File: config.mk
export PLATFORM = ihp-sg13g2
export DESIGN_NAME = serial_subtractor
export DESIGN_NICKNAME = d
export VERILOG_FILES = /design/src/rtl/serial_subtractor.sv
export SDC_FILE = /design/constraint.sdc
export NUM_CORES = 1
export LEC_CHECK = 0
export ABC_AREA = 1
export BUFFER_PORTS_ARGS = -buffer_cell sg13g2_buf_2
export CAP_MARGIN = 10
export CORE_MARGIN = 17
export CORE_UTILIZATION = 45
export CTS_CLUSTER_SIZE = 6
export DETAILED_ROUTE_END_ITERATION = 12
export GPL_ROUTABILITY_DRIVEN = 0
export GPL_TIMING_DRIVEN = 0
export PLACE_DENSITY = 0.7
export SLEW_MARGIN = 5
export SYNTH_ARGS = -nofsm -noshare
export SYNTH_HDL_FRONTEND = slang
export SYNTH_SLANG_ARGS = --single-unit
File: constraint.sdc
create_clock -name clk -period 1 [get_ports clk]
set_clock_uncertainty 0.15 [all_clocks]
set_input_delay 0.05 -clock clk [delete_from_list [all_inputs] [get_ports clk]]
set_output_delay 0.05 -clock clk [all_outputs]
set_load 0.01 [all_outputs]
File: src/rtl/serial_subtractor.sv
// serial_subtractor
// -----------------------------------------------------------------------------
// Bit-serial two's-complement subtractor. A single full-subtractor cell and a
// registered borrow compute minuend - subtrahend - borrow_in LSB-first, one bit
// per clock. Operands are taken on a valid/ready handshake and the result is
// offered on a second valid/ready handshake.
//
// Parameters:
//   WIDTH        operand / result width in bits (>= 1)
//
// Ports:
//   clk          rising-edge clock
//   rst_n        synchronous active-low reset
//   in_valid     operands and borrow_in are valid
//   in_ready     block can accept operands (high only in IDLE)
//   minuend      left operand
//   subtrahend   right operand
//   borrow_in    borrow subtracted at bit 0
//   out_valid    result valid (DONE)
//   out_ready    consumer accepts result
//   difference   result, modulo 2^WIDTH
//   borrow_out   final borrow (1 <=> unsigned minuend < subtrahend + borrow_in)
//   busy         high in SHIFT or DONE
//   overflow     signed overflow flag, only when SERIAL_SUB_OVERFLOW_EN is defined
//
// Build option:
//   SERIAL_SUB_OVERFLOW_EN  adds the overflow port and its flag register.
// -----------------------------------------------------------------------------
module serial_subtractor #(
    parameter int WIDTH = 8
) (
    input  logic             clk,
    input  logic             rst_n,
    input  logic             in_valid,
    output logic             in_ready,
    input  logic [WIDTH-1:0] minuend,
    input  logic [WIDTH-1:0] subtrahend,
    input  logic             borrow_in,
    output logic             out_valid,
    input  logic             out_ready,
    output logic [WIDTH-1:0] difference,
    output logic             borrow_out,
    output logic             busy
`ifdef SERIAL_SUB_OVERFLOW_EN
    ,
    output logic             overflow
`endif
);

    localparam int CNT_W = $clog2(WIDTH + 1);

    typedef enum logic [1:0] {
        IDLE  = 2'd0,
        SHIFT = 2'd1,
        DONE  = 2'd2
    } state_t;

    state_t             state;
    logic [WIDTH-1:0]   m_sh;
    logic [WIDTH-1:0]   s_sh;
    logic               brw;
    logic [CNT_W-1:0]   cnt;

`ifdef SERIAL_SUB_OVERFLOW_EN
    logic               m_msb;
    logic               s_msb;
`endif

    // Full-subtractor cell on the current LSBs.
    logic               bit_a;
    logic               bit_b;
    logic               bit_d;
    logic               brw_nxt;
    logic [WIDTH:0]     diff_ext;
    logic [WIDTH-1:0]   diff_nxt;
    logic               last_bit;

    always_comb begin
        bit_a    = m_sh[0];
        bit_b    = s_sh[0];
        bit_d    = bit_a ^ bit_b ^ brw;
        brw_nxt  = (~bit_a & bit_b) | (~(bit_a ^ bit_b) & brw);
        // New bit enters at the MSB; after WIDTH shifts bit 0 sits at the LSB.
        // The extended concat keeps this legal for WIDTH=1.
        diff_ext = {bit_d, difference};
        diff_nxt = diff_ext[WIDTH:1];
        last_bit = (cnt == CNT_W'(WIDTH - 1));
    end

    always_ff @(posedge clk) begin
        if (!rst_n) begin
            state      <= IDLE;
            in_ready   <= 1'b1;
            out_valid  <= 1'b0;
            busy       <= 1'b0;
            difference <= '0;
            borrow_out <= 1'b0;
            m_sh       <= '0;
            s_sh       <= '0;
            brw        <= 1'b0;
            cnt        <= '0;
`ifdef SERIAL_SUB_OVERFLOW_EN
            m_msb      <= 1'b0;
            s_msb      <= 1'b0;
            overflow   <= 1'b0;
`endif
        end else begin
            case (state)
                IDLE: begin
                    if (in_valid) begin
                        m_sh     <= minuend;
                        s_sh     <= subtrahend;
                        brw      <= borrow_in;
                        cnt      <= '0;
`ifdef SERIAL_SUB_OVERFLOW_EN
                        m_msb    <= minuend[WIDTH-1];
                        s_msb    <= subtrahend[WIDTH-1];
`endif
                        state    <= SHIFT;
                        in_ready <= 1'b0;
                        busy     <= 1'b1;
                    end
                end

                SHIFT: begin
                    m_sh       <= m_sh >> 1;
                    s_sh       <= s_sh >> 1;
                    brw        <= brw_nxt;
                    borrow_out <= brw_nxt;
                    difference <= diff_nxt;
                    cnt        <= cnt + CNT_W'(1);
                    if (last_bit) begin
                        state     <= DONE;
                        out_valid <= 1'b1;
`ifdef SERIAL_SUB_OVERFLOW_EN
                        // bit_d is the final difference MSB on this edge.
                        overflow  <= (m_msb ^ s_msb) & (bit_d ^ m_msb);
`endif
                    end
                end

                DONE: begin
                    if (out_ready) begin
                        state     <= IDLE;
                        out_valid <= 1'b0;
                        busy      <= 1'b0;
                        in_ready  <= 1'b1;
                    end
                end

                default: begin
                    state     <= IDLE;
                    out_valid <= 1'b0;
                    busy      <= 1'b0;
                    in_ready  <= 1'b1;
                end
            endcase
        end
    end

endmodule

File: ihp-sg13g2_excerpts/config.mk
# From ihp-sg13g2/config.mk (excerpt)
# A value set with ?= is a default, which the design's own settings replace.
export DONT_USE_CELLS += \
sg13g2_lgcp_1 \
sg13g2_sighold \
sg13g2_slgcp_1 \
sg13g2_dfrbp_2
export CORE_MARGIN ?= 17.5
export PLACE_DENSITY ?= 0.65
export MIN_ROUTING_LAYER    ?= Metal2
export MAX_ROUTING_LAYER    ?= Metal5
File: ihp-sg13g2_excerpts/tech.lef
# From ihp-sg13g2/lef/sg13g2_tech.lef (excerpt)
LAYER Metal1
  TYPE ROUTING ;
  DIRECTION HORIZONTAL ;
  PITCH 0.42 ;
  WIDTH 0.16 ;
END Metal1
LAYER Metal2
  TYPE ROUTING ;
  DIRECTION VERTICAL ;
  PITCH 0.48 ;
  WIDTH 0.20 ;
END Metal2
LAYER Metal3
  TYPE ROUTING ;
  DIRECTION HORIZONTAL ;
  PITCH 0.42 ;
  WIDTH 0.20 ;
END Metal3
LAYER Metal4
  TYPE ROUTING ;
  DIRECTION VERTICAL ;
  PITCH 0.48 ;
  WIDTH 0.20 ;
END Metal4
LAYER Metal5
  TYPE ROUTING ;
  DIRECTION HORIZONTAL ;
  PITCH 0.42 ;
  WIDTH 0.20 ;
END Metal5
# From ihp-sg13g2/lef/sg13g2_stdcell.lef (excerpt)
SITE CoreSite
  CLASS CORE ;
  SIZE 0.48 BY 3.78 ;
END CoreSite
File: ihp-sg13g2_excerpts/setRC.tcl
# From ihp-sg13g2/setRC.tcl (excerpt)
# Resistance in kohm and capacitance in pF, per um of wire. Final timing uses extracted values instead.
set_layer_rc -layer Metal2 -resistance 2.53519E-03 -capacitance 1.69121E-04
set_layer_rc -layer Metal3 -resistance 1.54329E-03 -capacitance 1.82832E-04
set_layer_rc -layer Metal4 -resistance 6.31424E-04 -capacitance 1.66454E-04
set_layer_rc -layer Metal5 -resistance 6.84051E-04 -capacitance 8.57431E-05
set_wire_rc -signal -resistance 2.07259E-03 -capacitance 1.73072E-04
set_wire_rc -clock -resistance 2.48603E-03 -capacitance 1.44812E-04
File: ihp-sg13g2_excerpts/cells.lib
/* Excerpt of the cell library that the flow read, with its values unchanged. It holds, for a
   selection of cell families, the type with the most instances after synthesis of the first run.
   Some cells of the worst setup path after layout of the first run are included. Some of that
   path's arcs have their delay table, in full. Everything else is left out. */
/* ihp-sg13g2/lib/sg13g2_stdcell_typ_1p20V_25C.lib */
library (sg13g2_stdcell_typ_1p20V_25C) {
  delay_model : table_lookup;
  capacitive_load_unit (1,pf);
  leakage_power_unit : "1pW";
  time_unit : "1ns";
  voltage_unit : "1V";
  nom_temperature : 25;
  nom_voltage : 1.2;
  operating_conditions (sg13g2_stdcell_typ_1p20V_25C) {
    process : 1;
    temperature : 25;
    voltage : 1.2;
  }
  lu_table_template (TIMING_DELAY_7x7ds1) {
    variable_1 : input_net_transition;
    variable_2 : total_output_net_capacitance;
  }
  cell (sg13g2_a21oi_1) {
    area : 9.072;
    cell_leakage_power : 114.477;
    pin (Y) {
      direction : "output";
      function : "!((A1*A2)+B1)";
      max_capacitance : 0.3;
    }
    pin (A1) {
      direction : "input";
      capacitance : 0.00301392;
    }
    pin (A2) {
      direction : "input";
      capacitance : 0.00304949;
    }
    pin (B1) {
      direction : "input";
      capacitance : 0.00287829;
    }
  }
  cell (sg13g2_a21oi_2) {
    area : 14.5152;
    pin (Y) {
      direction : "output";
      function : "!((A1*A2)+B1)";
      max_capacitance : 0.6;
      timing () {
        related_pin : "A2";
        timing_sense : negative_unate;
        timing_type : combinational;
        cell_rise (TIMING_DELAY_7x7ds1) {
          index_1 ("0.0186, 0.0966, 0.174, 0.3294, 0.6408, 1.263, 2.5074");
          index_2 ("0.001, 0.0468, 0.078, 0.1296, 0.216, 0.36, 0.6");
          values ( \
            "0.0509954, 0.185723, 0.276053, 0.425305, 0.674506, 1.09062, 1.78287", \
            "0.0785486, 0.218856, 0.309313, 0.458601, 0.708429, 1.12431, 1.81796", \
            "0.0945351, 0.246691, 0.338073, 0.487466, 0.737381, 1.15398, 1.84574", \
            "0.115043, 0.29586, 0.39299, 0.545452, 0.796008, 1.21197, 1.90491", \
            "0.139365, 0.374467, 0.487033, 0.653668, 0.913164, 1.33236, 2.02566", \
            "0.166534, 0.485578, 0.62723, 0.82579, 1.11708, 1.55978, 2.26214", \
            "0.203125, 0.633946, 0.824522, 1.08217, 1.43557, 1.9471, 2.70491" \
          );
        }
      }
    }
    pin (A1) {
      direction : "input";
      capacitance : 0.00581304;
    }
    pin (A2) {
      direction : "input";
      capacitance : 0.00608028;
    }
    pin (B1) {
      direction : "input";
      capacitance : 0.00564011;
    }
  }
  cell (sg13g2_dfrbpq_1) {
    area : 48.9888;
    cell_leakage_power : 510.516;
    pin (Q) {
      direction : "output";
      function : "IQ";
      max_capacitance : 0.3;
    }
    pin (CLK) {
      direction : "input";
      capacitance : 0.00276968;
    }
    pin (D) {
      direction : "input";
      capacitance : 0.00141962;
    }
    pin (RESET_B) {
      direction : "input";
      capacitance : 0.00508666;
    }
    ff (IQ,IQN) {
      clear : "RESET_B'";
      clocked_on : "CLK";
      next_state : "D";
    }
  }
  cell (sg13g2_nand2_2) {
    area : 10.8864;
    pin (Y) {
      direction : "output";
      function : "!(A*B)";
      max_capacitance : 0.6;
      timing () {
        related_pin : "B";
        timing_sense : negative_unate;
        timing_type : combinational;
        cell_fall (TIMING_DELAY_7x7ds1) {
          index_1 ("0.0186, 0.0966, 0.174, 0.3294, 0.6408, 1.263, 2.5074");
          index_2 ("0.001, 0.0468, 0.078, 0.1296, 0.216, 0.36, 0.6");
          values ( \
            "0.0335398, 0.133185, 0.199677, 0.309473, 0.493418, 0.799786, 1.31017", \
            "0.0573555, 0.170153, 0.237361, 0.347459, 0.53152, 0.838136, 1.34871", \
            "0.0707263, 0.201703, 0.271956, 0.383336, 0.567648, 0.874229, 1.38559", \
            "0.0874377, 0.253501, 0.332187, 0.450887, 0.638709, 0.946017, 1.45676", \
            "0.109149, 0.33448, 0.431088, 0.567201, 0.771483, 1.08904, 1.60204", \
            "0.141235, 0.454795, 0.580609, 0.752435, 0.993675, 1.34648, 1.8855", \
            "0.190172, 0.620193, 0.797667, 1.02807, 1.33693, 1.76615, 2.37824" \
          );
        }
      }
    }
    pin (A) {
      direction : "input";
      capacitance : 0.00559162;
    }
    pin (B) {
      direction : "input";
      capacitance : 0.00571313;
    }
  }
  cell (sg13g2_nor2b_1) {
    area : 9.072;
    cell_leakage_power : 130.258;
    pin (Y) {
      direction : "output";
      function : "!(A+!B_N)";
      max_capacitance : 0.3;
    }
    pin (A) {
      direction : "input";
      capacitance : 0.00292348;
    }
    pin (B_N) {
      direction : "input";
      capacitance : 0.00226593;
    }
  }
  cell (sg13g2_o21ai_1) {
    area : 9.072;
    cell_leakage_power : 126.64;
    pin (Y) {
      direction : "output";
      function : "!((A1+A2)*B1)";
      max_capacitance : 0.3;
    }
    pin (A1) {
      direction : "input";
      capacitance : 0.00337155;
    }
    pin (A2) {
      direction : "input";
      capacitance : 0.0033406;
    }
    pin (B1) {
      direction : "input";
      capacitance : 0.00320963;
    }
  }
}
Word-level counts from Yosys, hierarchy flattened
Index checks and enable logic that the tools add are counted.
- memory bits (read-only): 0
- latch bits: 0
- RAM bits: 0
- memories kept: 0
- input port bits: 21
- output and inout port bits: 12
- register bits after elaboration: 35
- eq/ne operators: 6
- $mul: 0
- shift operators: 0
- add/sub/neg operators: 1
- div/mod/pow operators: 0
- magnitude comparators: 0
- muxes and demuxes: 20
- reductions and logical operators: 6
- bitwise logic cells: 9
- operator list (operator ; count):
    $pmux 8 s2 ; 2
    $mux 8 ; 2
    $pmux 1 s3 ; 3
    $reduce_and 3->1 ; 3
    $pmux 4 s2 ; 1
    $mux 1 ; 6
    $mux 2 ; 3
    $ne 2x2->1 const B ; 3
    $pmux 2 s3 ; 1
    $add 4x1->4 const B ; 1
    $eq 4x3->1 const B ; 1
    $mux 4 ; 1
    $not 1->1 ; 4
    $and 1x1->1 ; 2
    $eq 2x1->1 const B ; 1
    $eq 2x2->1 const B ; 1
    $logic_not 2->1 ; 1
    $pmux 1 s2 ; 1
    $reduce_and 2->1 ; 1
    $reduce_bool 2->1 ; 1
    $xor 1x1->1 ; 2
    $or 1x1->1 ; 1

Depth between registers and ports, before layout
Gate-level depths: netlist of the first run.
- depth after elaboration: 5
- gate-level depth with buffers: 7
- depth with buffers taken out: 7

Worst setup path before layout of the first run
No wires, ideal clock.
- path kind: register to register
- start point: register state[0]
- end point: register m_sh[5]
- cell stages (with the launch flop): 6
- setup slack: 0.098 ns
- data required time: 0.725 ns
- library setup time: 0.125 ns
- clock period less this slack: 0.902 ns
- arrival: 0.628 ns
- cell sequence: dfrbpq_1 > nand2_2 > buf_8 > buf_8 > a21oi_1 > a21oi_1
- longest elaborated chain between the ends: 3
- RTL lines (what ; RTL line ; text):
    start, declared ; 58 ; state_t state;
    start signal, assigned ; 92 ; state <= IDLE;
    start signal, assigned ; 119 ; state <= SHIFT;
    start signal, assigned ; 133 ; state <= DONE;
    $eq 2x1->1 / $logic_not 2->1 (equally long branches) ; 108 ; case (state)
    $reduce_bool 2->1 (no source line) / $ne 2x2->1 (equally long branches) ; - ;
    $reduce_and 2->1 (no source line) ; - ;
    end signal, assigned ; 111 ; m_sh <= minuend;
    end signal, assigned ; 126 ; m_sh <= m_sh >> 1;
    end, declared ; 59 ; logic [WIDTH-1:0] m_sh;
Parallel ways exist; a longest one is shown, timed or not.
A chain may end at the register's enable or synchronous reset.

Worst setup path in the final report of the first run
- start point: register state[1]
- end point: register m_sh[5]
The elaborated chain is that of the path after synthesis.

The excerpt's cells in the synthesized netlist of the first run
- instances and area (cell ; count ; area of all instances (um^2)):
    a21oi_1 ; 36 ; 326.6
    dfrbpq_1 ; 35 ; 1714.6
    o21ai_1 ; 27 ; 244.9
    nor2b_1 ; 20 ; 181.4
    a21oi_2 ; 11 ; 159.7
    nand2_2 ; 2 ; 21.8
    types not in the excerpt (14) ; 59 ; 531.6
    total ; 190 ; 3180.6

Worst setup path after layout of the first run, arc by arc
With extracted wires. A load is pins plus wire; the timer also models wire resistance, so a delay can differ from the table's value at that load.
- path kind: register to register
- clock arrival at the launching flip-flop: 0.2186 ns
- arc by arc (cell ; pins ; edge in and out ; input wire delay (ns) ; slew at the input (ns) ; output load (pF) ; cell delay (ns) ; arrival at the output (ns)):
    dfrbpq_2 ; CLK to Q ; rise to fall ; 0.0000 ; 0.0380 ; 0.0199 ; 0.2017 ; 0.4203
    inv_4 ; A to Y ; fall to rise ; 0.0002 ; 0.0431 ; 0.0132 ; 0.0313 ; 0.4518
    nand2_2 ; B to Y ; rise to fall ; 0.0002 ; 0.0247 ; 0.0218 ; 0.0808 ; 0.5328
    buf_8 ; A to X ; fall to fall ; 0.0005 ; 0.0794 ; 0.0205 ; 0.0990 ; 0.6323
    buf_16 ; A to X ; fall to fall ; 0.0001 ; 0.0250 ; 0.0570 ; 0.0757 ; 0.7081
    buf_16 ; A to X ; fall to fall ; 0.0014 ; 0.0262 ; 0.0262 ; 0.0711 ; 0.7807
    buf_16 ; A to X ; fall to fall ; 0.0005 ; 0.0210 ; 0.0423 ; 0.0715 ; 0.8527
    a21oi_2 ; A2 to Y ; fall to rise ; 0.0004 ; 0.0236 ; 0.0084 ; 0.0744 ; 0.9274
    a21oi_2 ; A1 to Y ; rise to fall ; 0.0001 ; 0.0612 ; 0.0034 ; 0.0568 ; 0.9843
- arrival: 0.9843 ns
- data required time: 0.9545 ns
- setup slack: -0.0298 ns

==> results of run 1 <==
-- cell type report --
cell class / instances / share of cell area [%]
clock inverters: 5 / 0.573
plain buffers: 11 / 4.89
multi-input cells: 127 / 26.5
inverters: 16 / 2.06
repair buffers: 81 / 21.8
flip-flops and latches: 35 / 36.1
clock buffers: 9 / 2.75
tie cells: 35 / 5.34
-- worst min path at each step --
stage | endpoint | startpoint | cells past startpoint | slack (ps)
final | in_ready$_SDFFE_PN1P_ | in_valid | 4 | 20
after global placement | m_sh[7]$_SDFFE_PN0P_ | minuend[7] | 3 | 80
after CTS | cnt[1]$_SDFFE_PN0P_ | in_valid | 4 | 10
after global routing | in_ready$_SDFFE_PN1P_ | in_valid | 4 | 30
after detailed placement | difference[3]$_SDFFE_PN0P_ | rst_n | 3 | 70
after floorplan | m_sh[7]$_SDFFE_PN0P_ | minuend[7] | 2 | 8
-- Yosys cell counts, types with 3 or more instances --
| library cell | instances |
|---|---|
| a21oi_2 | 11 |
| nor2_1 | 10 |
| buf_8 | 5 |
| o21ai_1 | 27 |
| nor2b_1 | 20 |
| a21oi_1 | 36 |
| nand2_1 | 11 |
| nand3_1 | 4 |
| buf_2 | 3 |
| dfrbpq_1 | 35 |
| inv_1 | 13 |
-- metal layers --
metal | track usage, % | vias up | share of wire (%)
Metal3 | 10.7 | 26 | 43
Metal5 | 0 | - | 0.30
Metal2 | 17.6 | 692 | 54
Metal1 | - | 889 | -
Metal4 | 0 | 2 | 2.0
-- worst register-to-register path: stages, from the launching register on --
cell,delay (ps)
dfrbpq_2,200
inv_4,30
nand2_2,80
buf_8,100
buf_16,80
buf_16,70
buf_16,70
a21oi_2,70
a21oi_2,60
-- where the power goes --
part,internal (uW),switching (uW)
sequential,2010,40.2
clock,344,327
combinational,301,227
-- state kept, by name, summed over array words and instances, names as in the netlist --
register    cells
difference      8
m_sh            8
s_sh            8
cnt             4
state           2
borrow_out      1
brw             1
busy            1
in_ready        1
out_valid       1
-- through the flow --
step	hold WS (ps)	worst slack (ps)	util, %	power (uW)	setup TNS, ps
after floorplan	8.37	97.6	-	2300	0
after global placement	78.0	10.1	55.9	2400	0
after detailed placement	73.1	-511	57.1	2420	-7250
after CTS	13.3	-35.5	70.3	3250	-308
after global routing	27.8	-88.2	71.7	3380	-1970
final	22.4	-29.8	71.7	3250	-334
-- timing repair --
action                     4_1_cts  5_1_grt
hold buffers                    20        0
gates resized for setup         36       12
setup buffers                   16        3
hold endpoints to repair        25        0
pin swaps                       27        6
setup endpoints to repair       26       35
-- cells by family (layout without fill, tap and decap cells) --
kind of cell / after synthesis / in the layout
simple gates: 51 / 51
compound gates: 74 / 74
buf+inv: 27 / 122
flops: 35 / 35
xor+xnor: 2 / 2
other cells: 1 / 35
==> summary.md, run 1 <==
| Metric | Value |
|---|---|
| R2r endpoint | m_sh[5]$_SDFFE_PN0P_ |
| Post-Place Cell Area | 3790 um^2 |
| DRT Wirelength | 6370 um |
| Capture point of the worst path | m_sh[5]$_SDFFE_PN0P_ |
| Worst skew pair latency | 220 ps |
| Residual overflow from global routing | 0 |
| Power density over the cells | 684 nW/um^2 |
| Number of detailed-route iterations in the first pass | 4 |
| Final routed wire length divided by cell count | 20.0 um |
| Cell area after technology mapping | 3180 um^2 |
| Violation count after the first detailed-routing iteration | 51 |
| Max clock buf depth | 2 |
| Syn_area_per_cell | 16.7 um^2 |
| H-tree Lvls | 3 |
| Starting utilization of the core area | 48.0% |
| Final worst path period share | 103% |
| Pin count of the biggest net entering global routing | 9 |
| Final Critical Period | 1030 ps |
| Fraction of the yosys area taken by sequential cells | 53.9% |
| Total of warnings raised by yosys | 1 |
| PortBufs | 31 |
| Clock sink count | 35 |
| Number of max-fanout violations in the final report | 0 |
| Via count of the first global-routing pass | 1,763 |
| Violated checks | negative setup slack |
| Path depth of the worst reg2reg path | 8 |
| CTS tree | built |
| Cell type with the highest occurrence count on the critical path | buf_16 |
| Maximum operating frequency | 971 MHz |
| Crit path launch type | flop |
| Synth Flop Type | dfrbpq_1 |
| Leakage | 0.156 uW |
| Slew at the pin with the worst max-slew slack | 205 ps |
| Cell type of the slowest stage on the worst timing path | dfrbpq_2 |
| Number of buffers added by the clock tree synthesis step | 9 |
| Top cell type by total area after synthesis | dfrbpq_1 |
| Worst setup path class | reg2reg |
| Commonest non-fill, non-tap cell in the layout | buf_2 |
| Crit. path cell count | 8 |
| Post-synthesis compound-gate area fraction | 23.0% |
| Number of setup violations in the final report | 17 |
| Std cell rows | 21 |
| Max transition margin | 91.8% |
| Number of antenna-violating nets in the routed design | 0 |
| FF+latch area | 1720 um^2 |
| Aggregate global-route resource usage | 6.88% |
| Buf+Inv Stages, Crit Path | 5 |
| Register-to-register path setup slack | -30 ps |
| Detailed placement HPWL | 4380 um |
| Top library cells by usage in the layout, fill and taps aside | buf_2, tiehi, dfrbpq_1 |
| Main combinational cell family by area after synthesis | compound AO/OA/AOI/OAI gates |
| Ant. Diodes | 0 |
| Xor/xnor share of the synthesized area | 0.913% |
| Multiplexer fraction of the synthesized cell area | 0% |
| Multi-input combinational cell area | 1260 um^2 |
| Category of cells accounting for the largest share of critical-path delay | buffers and inverters |
| Cell variety after synth | 20 |
| Crit path capture type | flop |
| Maximum net fanout on the critical path | 8 |
| Core Area | 6630 um^2 |
| Boundary pin count | 33 |
| Floorplan die area | 13,900 um^2 |
| Via count normalized by instance count | 5.04 |
| Well Taps | 0 |
| Cell count after placement | 266 |
| DR WL Metal4 | 129 um |
| Number of DRC violations after detailed routing | 0 |
| CP cell instances | inv_4 > nand2_2 > buf_8 > buf_16 > buf_16 > buf_16 > a21oi_2 > a21oi_2 |
| Final #Nets | 337 |
| Clock slew seen by the registers of the worst setup and hold paths | 40 ps |
| Synthesized-area fraction occupied by and/or/nand/nor cells | 13.5% |
| Unrepaired setup endpoints after global routing | true |
| Outcome | complete, but fails checks |
| Startpoint of the worst-slack reg-to-reg timing path | state[1]$_SDFFE_PN0P_ |
| Cell count after synthesis | 190 |
| Number of max-slew violations in the final report | 0 |
| Post-Layout Cell Count | 319 |
| FF+latch count, synth | 35 |
| Hold Vio Cnt, Final | 0 |
| Slowest stage delay, CP | 200 ps |
| Sum of Metal3 wire segment lengths after detailed routing | 2770 um |
| Number of antenna violations at the first check in global routing | 0 |
| Class of the tightest hold or removal check | in2reg |
| Source of the critical timing path | state[1]$_SDFFE_PN0P_ |
| Synth-to-layout area growth | 49.5% |
| Layout filler cell count | 302 |
| Total non-filler cell area in the finished layout | 4750 um^2 |
| Worst vdd ir | 4.89 mV |
| First-pass GRT wire length | 10,500 um |
| Clock tree root buffer cell | buf_4 |
| PnR worst setup slack | -29.8 ps |
| Share of final-layout standard cells stronger than drive strength 1 | 30.1% |
| DR vias | 1,609 |
| Die Y-Extent | 118 um |
| Synth top area cells | dfrbpq_1, a21oi_1, o21ai_1 |
| Max capacitance violation total | 0 |
| Required time at the endpoint of the critical path | 950 ps |
| Worst path arrival time | 980 ps |
| Die W | 118 um |
| Post-synth top area share | 53.9% |
| Metal2 wire length | 3460 um |
Power figures use the tool's default switching activity.
==> run 2: changes to the inputs <==
--- a/config.mk
+++ b/config.mk
@@ -8,13 +8,13 @@
 export ABC_AREA = 1
 export BUFFER_PORTS_ARGS = -buffer_cell sg13g2_buf_2
 export CAP_MARGIN = 10
-export CORE_MARGIN = 17
 export CORE_UTILIZATION = 45
 export CTS_CLUSTER_SIZE = 6
 export DETAILED_ROUTE_END_ITERATION = 12
 export GPL_ROUTABILITY_DRIVEN = 0
 export GPL_TIMING_DRIVEN = 0
 export PLACE_DENSITY = 0.7
+export REMOVE_ABC_BUFFERS = 1
 export SLEW_MARGIN = 5
 export SYNTH_ARGS = -nofsm -noshare
 export SYNTH_HDL_FRONTEND = slang
==> summary.md, run 2 (same netlist as run 1, synthesis figures left out) <==
| Metric | Value |
|---|---|
| Leakage | 0.167 uW (+6.9%) |
| Starting utilization of the core area | 48.0% (unchanged) |
| Total non-filler cell area in the finished layout | 4490 um^2 (-5.6%) |
| Well Taps | 0 (unchanged) |
| Class of the tightest hold or removal check | in2reg |
| Net switching power | 579 uW (-2.6%) |
| Cell count after placement | 264 (-0.75%) |
| Crit path capture type | flop |
| Final routed wire length divided by cell count | 18.9 um (-5.2%) |
| Worst vdd ir | 4.72 mV (-3.5%) |
| DR vias | 1,544 (-4.0%) |
| H-tree Lvls | 3 (unchanged) |
| CTS tree | built |
| Clock slew seen by the registers of the worst setup and hold paths | 40 ps (about the same) |
| Reg power frac | 64.6% (+1.5 points) |
| Residual overflow from global routing | 0 (unchanged) |
| Core utilization of the finished layout | 67.7% (-4.1 points) |
| Clock network fraction of design power | 21.6% (+1.0 points) |
| Maximum operating frequency | 933 MHz (-3.9%) |
| Detailed placement HPWL | 4210 um (-3.9%) |
| Ant. Diodes | 0 (unchanged) |
| Synth-to-layout area growth | 41.0% |
| Power density over the cells | 708 nW/um^2 (+3.5%) |
| Final worst path period share | 107% (+4.2 points) |
| Share of final-layout standard cells stronger than drive strength 1 | 25.6% (-4.5 points) |
| PnR worst setup slack | -71.8 ps (-42.0 ps) |
| Buf+Inv Stages, Crit Path | 4 (-1) |
| Worst path arrival time | 1030 ps (+50 ps) |
| Number of antenna violations at the first check in global routing | 0 (unchanged) |
| Maximum net fanout on the critical path | 8 (unchanged) |
| Violation count after the first detailed-routing iteration | 102 (+100%) |
| Worst setup path class | reg2reg |
| CP cell instances | buf_1 > a21oi_2 > buf_2 > buf_8 > buf_4 > o21ai_1 > a21oi_1 |
| Die Y-Extent | 119 um (+0.85%) |
| Crit path launch type | flop |
| Die W | 119 um (+0.85%) |
| Top library cells by usage in the layout, fill and taps aside | buf_2, a21oi_1, tiehi |
| Slowest stage delay, CP | 200 ps (about the same) |
| Cell type of the slowest stage on the worst timing path | dfrbpq_2 |
| Pin count of the biggest net entering global routing | 9 (unchanged) |
| Number of detailed-route iterations in the first pass | 4 (unchanged) |
| Final Critical Period | 1070 ps (+42.0 ps) |
| Max transition margin | 93.3% (+1.4 points) |
| Max clock buf depth | 2 (unchanged) |
| Core Area | 6630 um^2 (unchanged) |
| Number of setup violations in the final report | 22 (+5) |
| Post-Layout Cell Count | 313 (-1.9%) |
| DRT Wirelength | 5930 um (-7.0%) |
| Smallest hold slack | 22.8 ps (+0.472 ps) |
| Number of DRC violations after detailed routing | 0 (unchanged) |
| Post-Place Cell Area | 3680 um^2 (-2.8%) |
| Slew at the pin with the worst max-slew slack | 169 ps (-35.9 ps) |
| Via count of the first global-routing pass | 1,545 (-12%) |
| Number of buffers added by the clock tree synthesis step | 9 (unchanged) |
| Part of the power in combinational logic | 13.8% (-2.4 points) |
| Violated checks | negative setup slack |
| Regs by FF count | difference x8, m_sh x8, s_sh x8 |
| PortBufs | 32 (+3.2%) |
| Aggregate global-route resource usage | 6.14% (-0.74 points) |
| Internal power | 2600 uW (-2.3%) |
| Hold Vio Cnt, Final | 0 (unchanged) |
| Clock sink count | 35 (unchanged) |
| Post-route setup TNS | -715 ps (-381 ps) |
| Number of antenna-violating nets in the routed design | 0 (unchanged) |
| Boundary pin count | 33 (unchanged) |
| Sw frac | 18.2% (-0.043 points) |
| Outcome | complete, but fails checks |
| Number of max-fanout violations in the final report | 0 (unchanged) |
| Unrepaired setup endpoints after global routing | true |
| Clock tree root buffer cell | buf_4 |
| Final #Nets | 331 (-1.8%) |
| Required time at the endpoint of the critical path | 950 ps (about the same) |
| Category of cells accounting for the largest share of critical-path delay | buffers and inverters |
| Commonest non-fill, non-tap cell in the layout | buf_2 |
| Floorplan die area | 14,200 um^2 (+1.7%) |
| Number of max-slew violations in the final report | 0 (unchanged) |
| Std cell rows | 21 (unchanged) |
| Worst skew pair latency | 230 ps (about the same) |
| Via count normalized by instance count | 4.93 (-2.2%) |
| First-pass GRT wire length | 9280 um (-12%) |
| Max capacitance violation total | 0 (unchanged) |
## run 2: final timing paths
path,start,endpoint,slack (ps),depth (start not counted)
worst min-delay path,rst_n,cnt[3]$_SDFFE_PN0P_,20,4
worst max-delay path,state[1]$_SDFFE_PN0P_,s_sh[2]$_SDFFE_PN0P_,-70,7
worst max register to register,state[1]$_SDFFE_PN0P_,s_sh[2]$_SDFFE_PN0P_,-70,7
worst min register to register,cnt[2]$_SDFFE_PN0P_,cnt[2]$_SDFFE_PN0P_,140,2
## run 2: routing by layer
layer	share of wire [%]	wire, um	global-route usage [%]	up-vias
Metal1	-	-	-	875
Metal2	60	3590	17.0	657
Metal3	39	2310	8.61	12
Metal4	0.59	35	0	0
Metal5	0	0	0	-
## run 2: power by group through the flow
stage                     Combinational (uW)  Clock, uW  Sequential, uW
after floorplan                          176          0            2070
after global placement                   280          0            2070
after detailed placement                 308          0            2070
after CTS                                425        702            2050
after global routing                     479        776            2060
final                                    438        686            2050
## run 2: layout make-up
cell class | instances | area [um^2]
fillers | 320 | 2140
flip-flops and latches | 35 | 1720
multi-input cells | 127 | 1210
repair buffers | 86 | 1040
tie cells | 35 | 254
clock buffers | 9 | 131
inverters | 16 | 107
clock inverters | 5 | 27.2
## run 2: repair_timing
item	CTS	global route
hold buffers	22	0
setup buffers	12	2
pin swaps	5	4
gates resized for setup	29	5
setup endpoints to repair	31	34
endpoints found under the hold margin	23	0
## run 2: tightest hold or removal path, cell delays in order
cell and delay [ps]:
buf_2 70, buf_1 150, nand2_1 70, nor2_1 30
## run 2: metrics by stage
step / setup WS, ps / total power [uW]
floorplan: -339 / 2250
global placement: -642 / 2350
detailed placement: -471 / 2380
CTS: -61.1 / 3180
global route: -131 / 3310
finish: -71.8 / 3180
==> run 3: changes to the inputs <==
--- a/config.mk
+++ b/config.mk
@@ -8,12 +8,12 @@
 export ABC_AREA = 1
 export BUFFER_PORTS_ARGS = -buffer_cell sg13g2_buf_2
 export CAP_MARGIN = 10
-export CORE_UTILIZATION = 45
+export CORE_UTILIZATION = 50
 export CTS_CLUSTER_SIZE = 6
 export DETAILED_ROUTE_END_ITERATION = 12
 export GPL_ROUTABILITY_DRIVEN = 0
 export GPL_TIMING_DRIVEN = 0
-export PLACE_DENSITY = 0.7
+export PLACE_DENSITY = 0.77
 export REMOVE_ABC_BUFFERS = 1
 export SLEW_MARGIN = 5
 export SYNTH_ARGS = -nofsm -noshare
==> summary.md, run 3 (same netlist as run 1, synthesis figures left out) <==
| Metric | Value |
|---|---|
| Slowest stage delay, CP | 200 ps (about the same) |
| Required time at the endpoint of the critical path | 940 ps (about the same) |
| Maximum operating frequency | 955 MHz (+2.3%) |
| Pin count of the biggest net entering global routing | 9 (unchanged) |
| Clock slew seen by the registers of the worst setup and hold paths | 40 ps (about the same) |
| PortBufs | 32 (unchanged) |
| Number of antenna violations at the first check in global routing | 0 (unchanged) |
| Maximum net fanout on the critical path | 6 (-2) |
| Metal2 wire length | 3490 um (-2.6%) |
| Internal power | 2610 uW (+0.31%) |
| Number of DRC violations after detailed routing | 0 (unchanged) |
| Cell count after placement | 264 (unchanged) |
| DR vias | 1,556 (+0.78%) |
| Well Taps | 0 (unchanged) |
| Violated checks | negative setup slack |
| Violation count after the first detailed-routing iteration | 77 (-25%) |
| Crit path capture type | flop |
| DR WL Metal4 | 241 um (+590%) |
| Detailed placement HPWL | 4110 um (-2.3%) |
| Top library cells by usage in the layout, fill and taps aside | buf_2, a21oi_1, tiehi |
| Max clock buf depth | 2 (unchanged) |
| Number of max-fanout violations in the final report | 0 (unchanged) |
| CP cell instances | inv_4 > nand2_2 > buf_8 > buf_16 > inv_8 > buf_16 > buf_8 > o21ai_1 > a21oi_1 |
| Hold Vio Cnt, Final | 0 (unchanged) |
| Crit path launch type | flop |
| Clock tree root buffer cell | buf_4 |
| Class of the tightest hold or removal check | in2reg |
| H-tree Lvls | 3 (unchanged) |
| Sum of Metal3 wire segment lengths after detailed routing | 2280 um (-1.2%) |
| Regs by FF count | difference x8, m_sh x8, s_sh x8 |
| Worst skew pair latency | 220 ps (about the same) |
| DRT Wirelength | 6010 um (+1.4%) |
| Category of cells accounting for the largest share of critical-path delay | buffers and inverters |
| Boundary pin count | 33 (unchanged) |
| CTS tree | built |
| Floorplan die area | 13,200 um^2 (-7.1%) |
| Buf+Inv Stages, Crit Path | 6 (+2) |
| Final #Nets | 329 (-0.60%) |
| Final worst path period share | 105% (-2.4 points) |
| Clock network fraction of design power | 21.2% (-0.4 points) |
| Core utilization of the finished layout | 74.9% (+7.3 points) |
| Synth-to-layout area growth | 41.0% (unchanged) |
| Smallest hold slack | 22.7 ps (-0.138 ps) |
| Leakage | 0.125 uW (-25%) |
| Std cell rows | 20 (-4.8%) |
| Number of buffers added by the clock tree synthesis step | 9 (unchanged) |
| Sw frac | 18.1% (-0.15 points) |
| Ant. Diodes | 0 (unchanged) |
| Worst path arrival time | 980 ps (-50 ps) |
| Power density over the cells | 709 nW/um^2 (+0.13%) |
| Via count of the first global-routing pass | 1,581 (+2.3%) |
| Number of max-slew violations in the final report | 0 (unchanged) |
| Starting utilization of the core area | 53.1% (+5.1 points) |
| Share of final-layout standard cells stronger than drive strength 1 | 27.3% (+1.8 points) |
| Number of antenna-violating nets in the routed design | 0 (unchanged) |
| Aggregate global-route resource usage | 6.85% (+0.70 points) |
| Worst setup path class | reg2reg |
| Net switching power | 575 uW (-0.68%) |
| Die W | 115 um (-3.6%) |
| Number of detailed-route iterations in the first pass | 4 (unchanged) |
| Clock sink count | 35 (unchanged) |
| Max capacitance violation total | 0 (unchanged) |
| First-pass GRT wire length | 9670 um (+4.2%) |
| Commonest non-fill, non-tap cell in the layout | buf_2 |
| Post-Layout Cell Count | 311 (-0.64%) |
| Slew at the pin with the worst max-slew slack | 176 ps (+7.28 ps) |
| PnR worst setup slack | -47.5 ps (+24.3 ps) |
| Number of setup violations in the final report | 17 (-23%) |
| Die Y-Extent | 115 um (-3.6%) |
| Residual overflow from global routing | 0 (unchanged) |
| Part of the power in combinational logic | 14.2% (+0.4 points) |
| Via count normalized by instance count | 5.00 (+1.4%) |
| Final Critical Period | 1050 ps (-24.3 ps) |
| Final routed wire length divided by cell count | 19.3 um (+2.1%) |
| Worst vdd ir | 11.2 mV (+140%) |
| Cell type of the slowest stage on the worst timing path | dfrbpq_2 |
| Unrepaired setup endpoints after global routing | true |
| Core Area | 5990 um^2 (-9.7%) |
| Max transition margin | 93.0% (-0.29 points) |
| Outcome | complete, but fails checks |
| Reg power frac | 64.5% (about the same) |
## run 3: worst min-delay path, cell delays in order
cell,delay [ps]
buf_2,70
a21oi_1,90
o21ai_1,90
nand3_1,60
## run 3: final cells by class
class,instances,area [um^2]
clock buffers,9,131
clock inverters,5,27.2
fillers,268,1500
inverters,16,107
multi-input cells,127,1210
flip-flops and latches,35,1720
tie cells,35,254
repair buffers,84,1040
## run 3: what timing repair did
item                                    in CTS  in global routing
gates resized for setup                     29                 13
hold buffers                                19                  0
hold endpoints to repair                    22                  0
endpoints found under the setup margin      31                 32
pin swaps                                    4                  5
setup buffers                               13                  2
## run 3: per-layer routing
layer / GRT usage (%) / share of wire, % / vias to the layer above
Metal1: - / - / 868
Metal2: 19.3 / 58 / 656
Metal3: 9.35 / 38 / 32
Metal4: 0 / 4.0 / 0
Metal5: 0 / 0 / -
## run 3: power groups by stage
| stage | Combinational (uW) | Clock [uW] | Sequential, uW |
|---|---|---|---|
| floorplan | 176 | 0 | 2070 |
| global placement | 279 | 0 | 2070 |
| detailed placement | 309 | 0 | 2070 |
| CTS | 422 | 693 | 2050 |
| global route | 499 | 754 | 2060 |
| finish | 453 | 675 | 2050 |
## run 3: final timing paths
path                              start                    endpoint  slack [ps]  depth (start not counted)
hold reg to reg     cnt[2]$_SDFFE_PN0P_         cnt[2]$_SDFFE_PN0P_         140                          2
hold / removal                 in_valid       in_ready$_SDFFE_PN1P_          20                          4
setup reg to reg  state[1]$_SDFFE_PN0P_  difference[2]$_SDFFE_PN0P_         -50                          9
setup / recovery  state[1]$_SDFFE_PN0P_  difference[2]$_SDFFE_PN0P_         -50                          9
## run 3: metrics by stage
| stage | total power [uW] | setup slack, ps | setup TNS, ps | area, um^2 |
|---|---|---|---|---|
| CTS | 3170 | -28.3 | -201 | 4410 |
| global placement | 2350 | -643 | -12190 | 3540 |
| finish | 3180 | -47.5 | -299 | 4490 |
| detailed placement | 2380 | -424 | -7480 | 3680 |
| floorplan | 2250 | -339 | -5340 | 3250 |
| global route | 3310 | -88.6 | -1470 | 4490 |
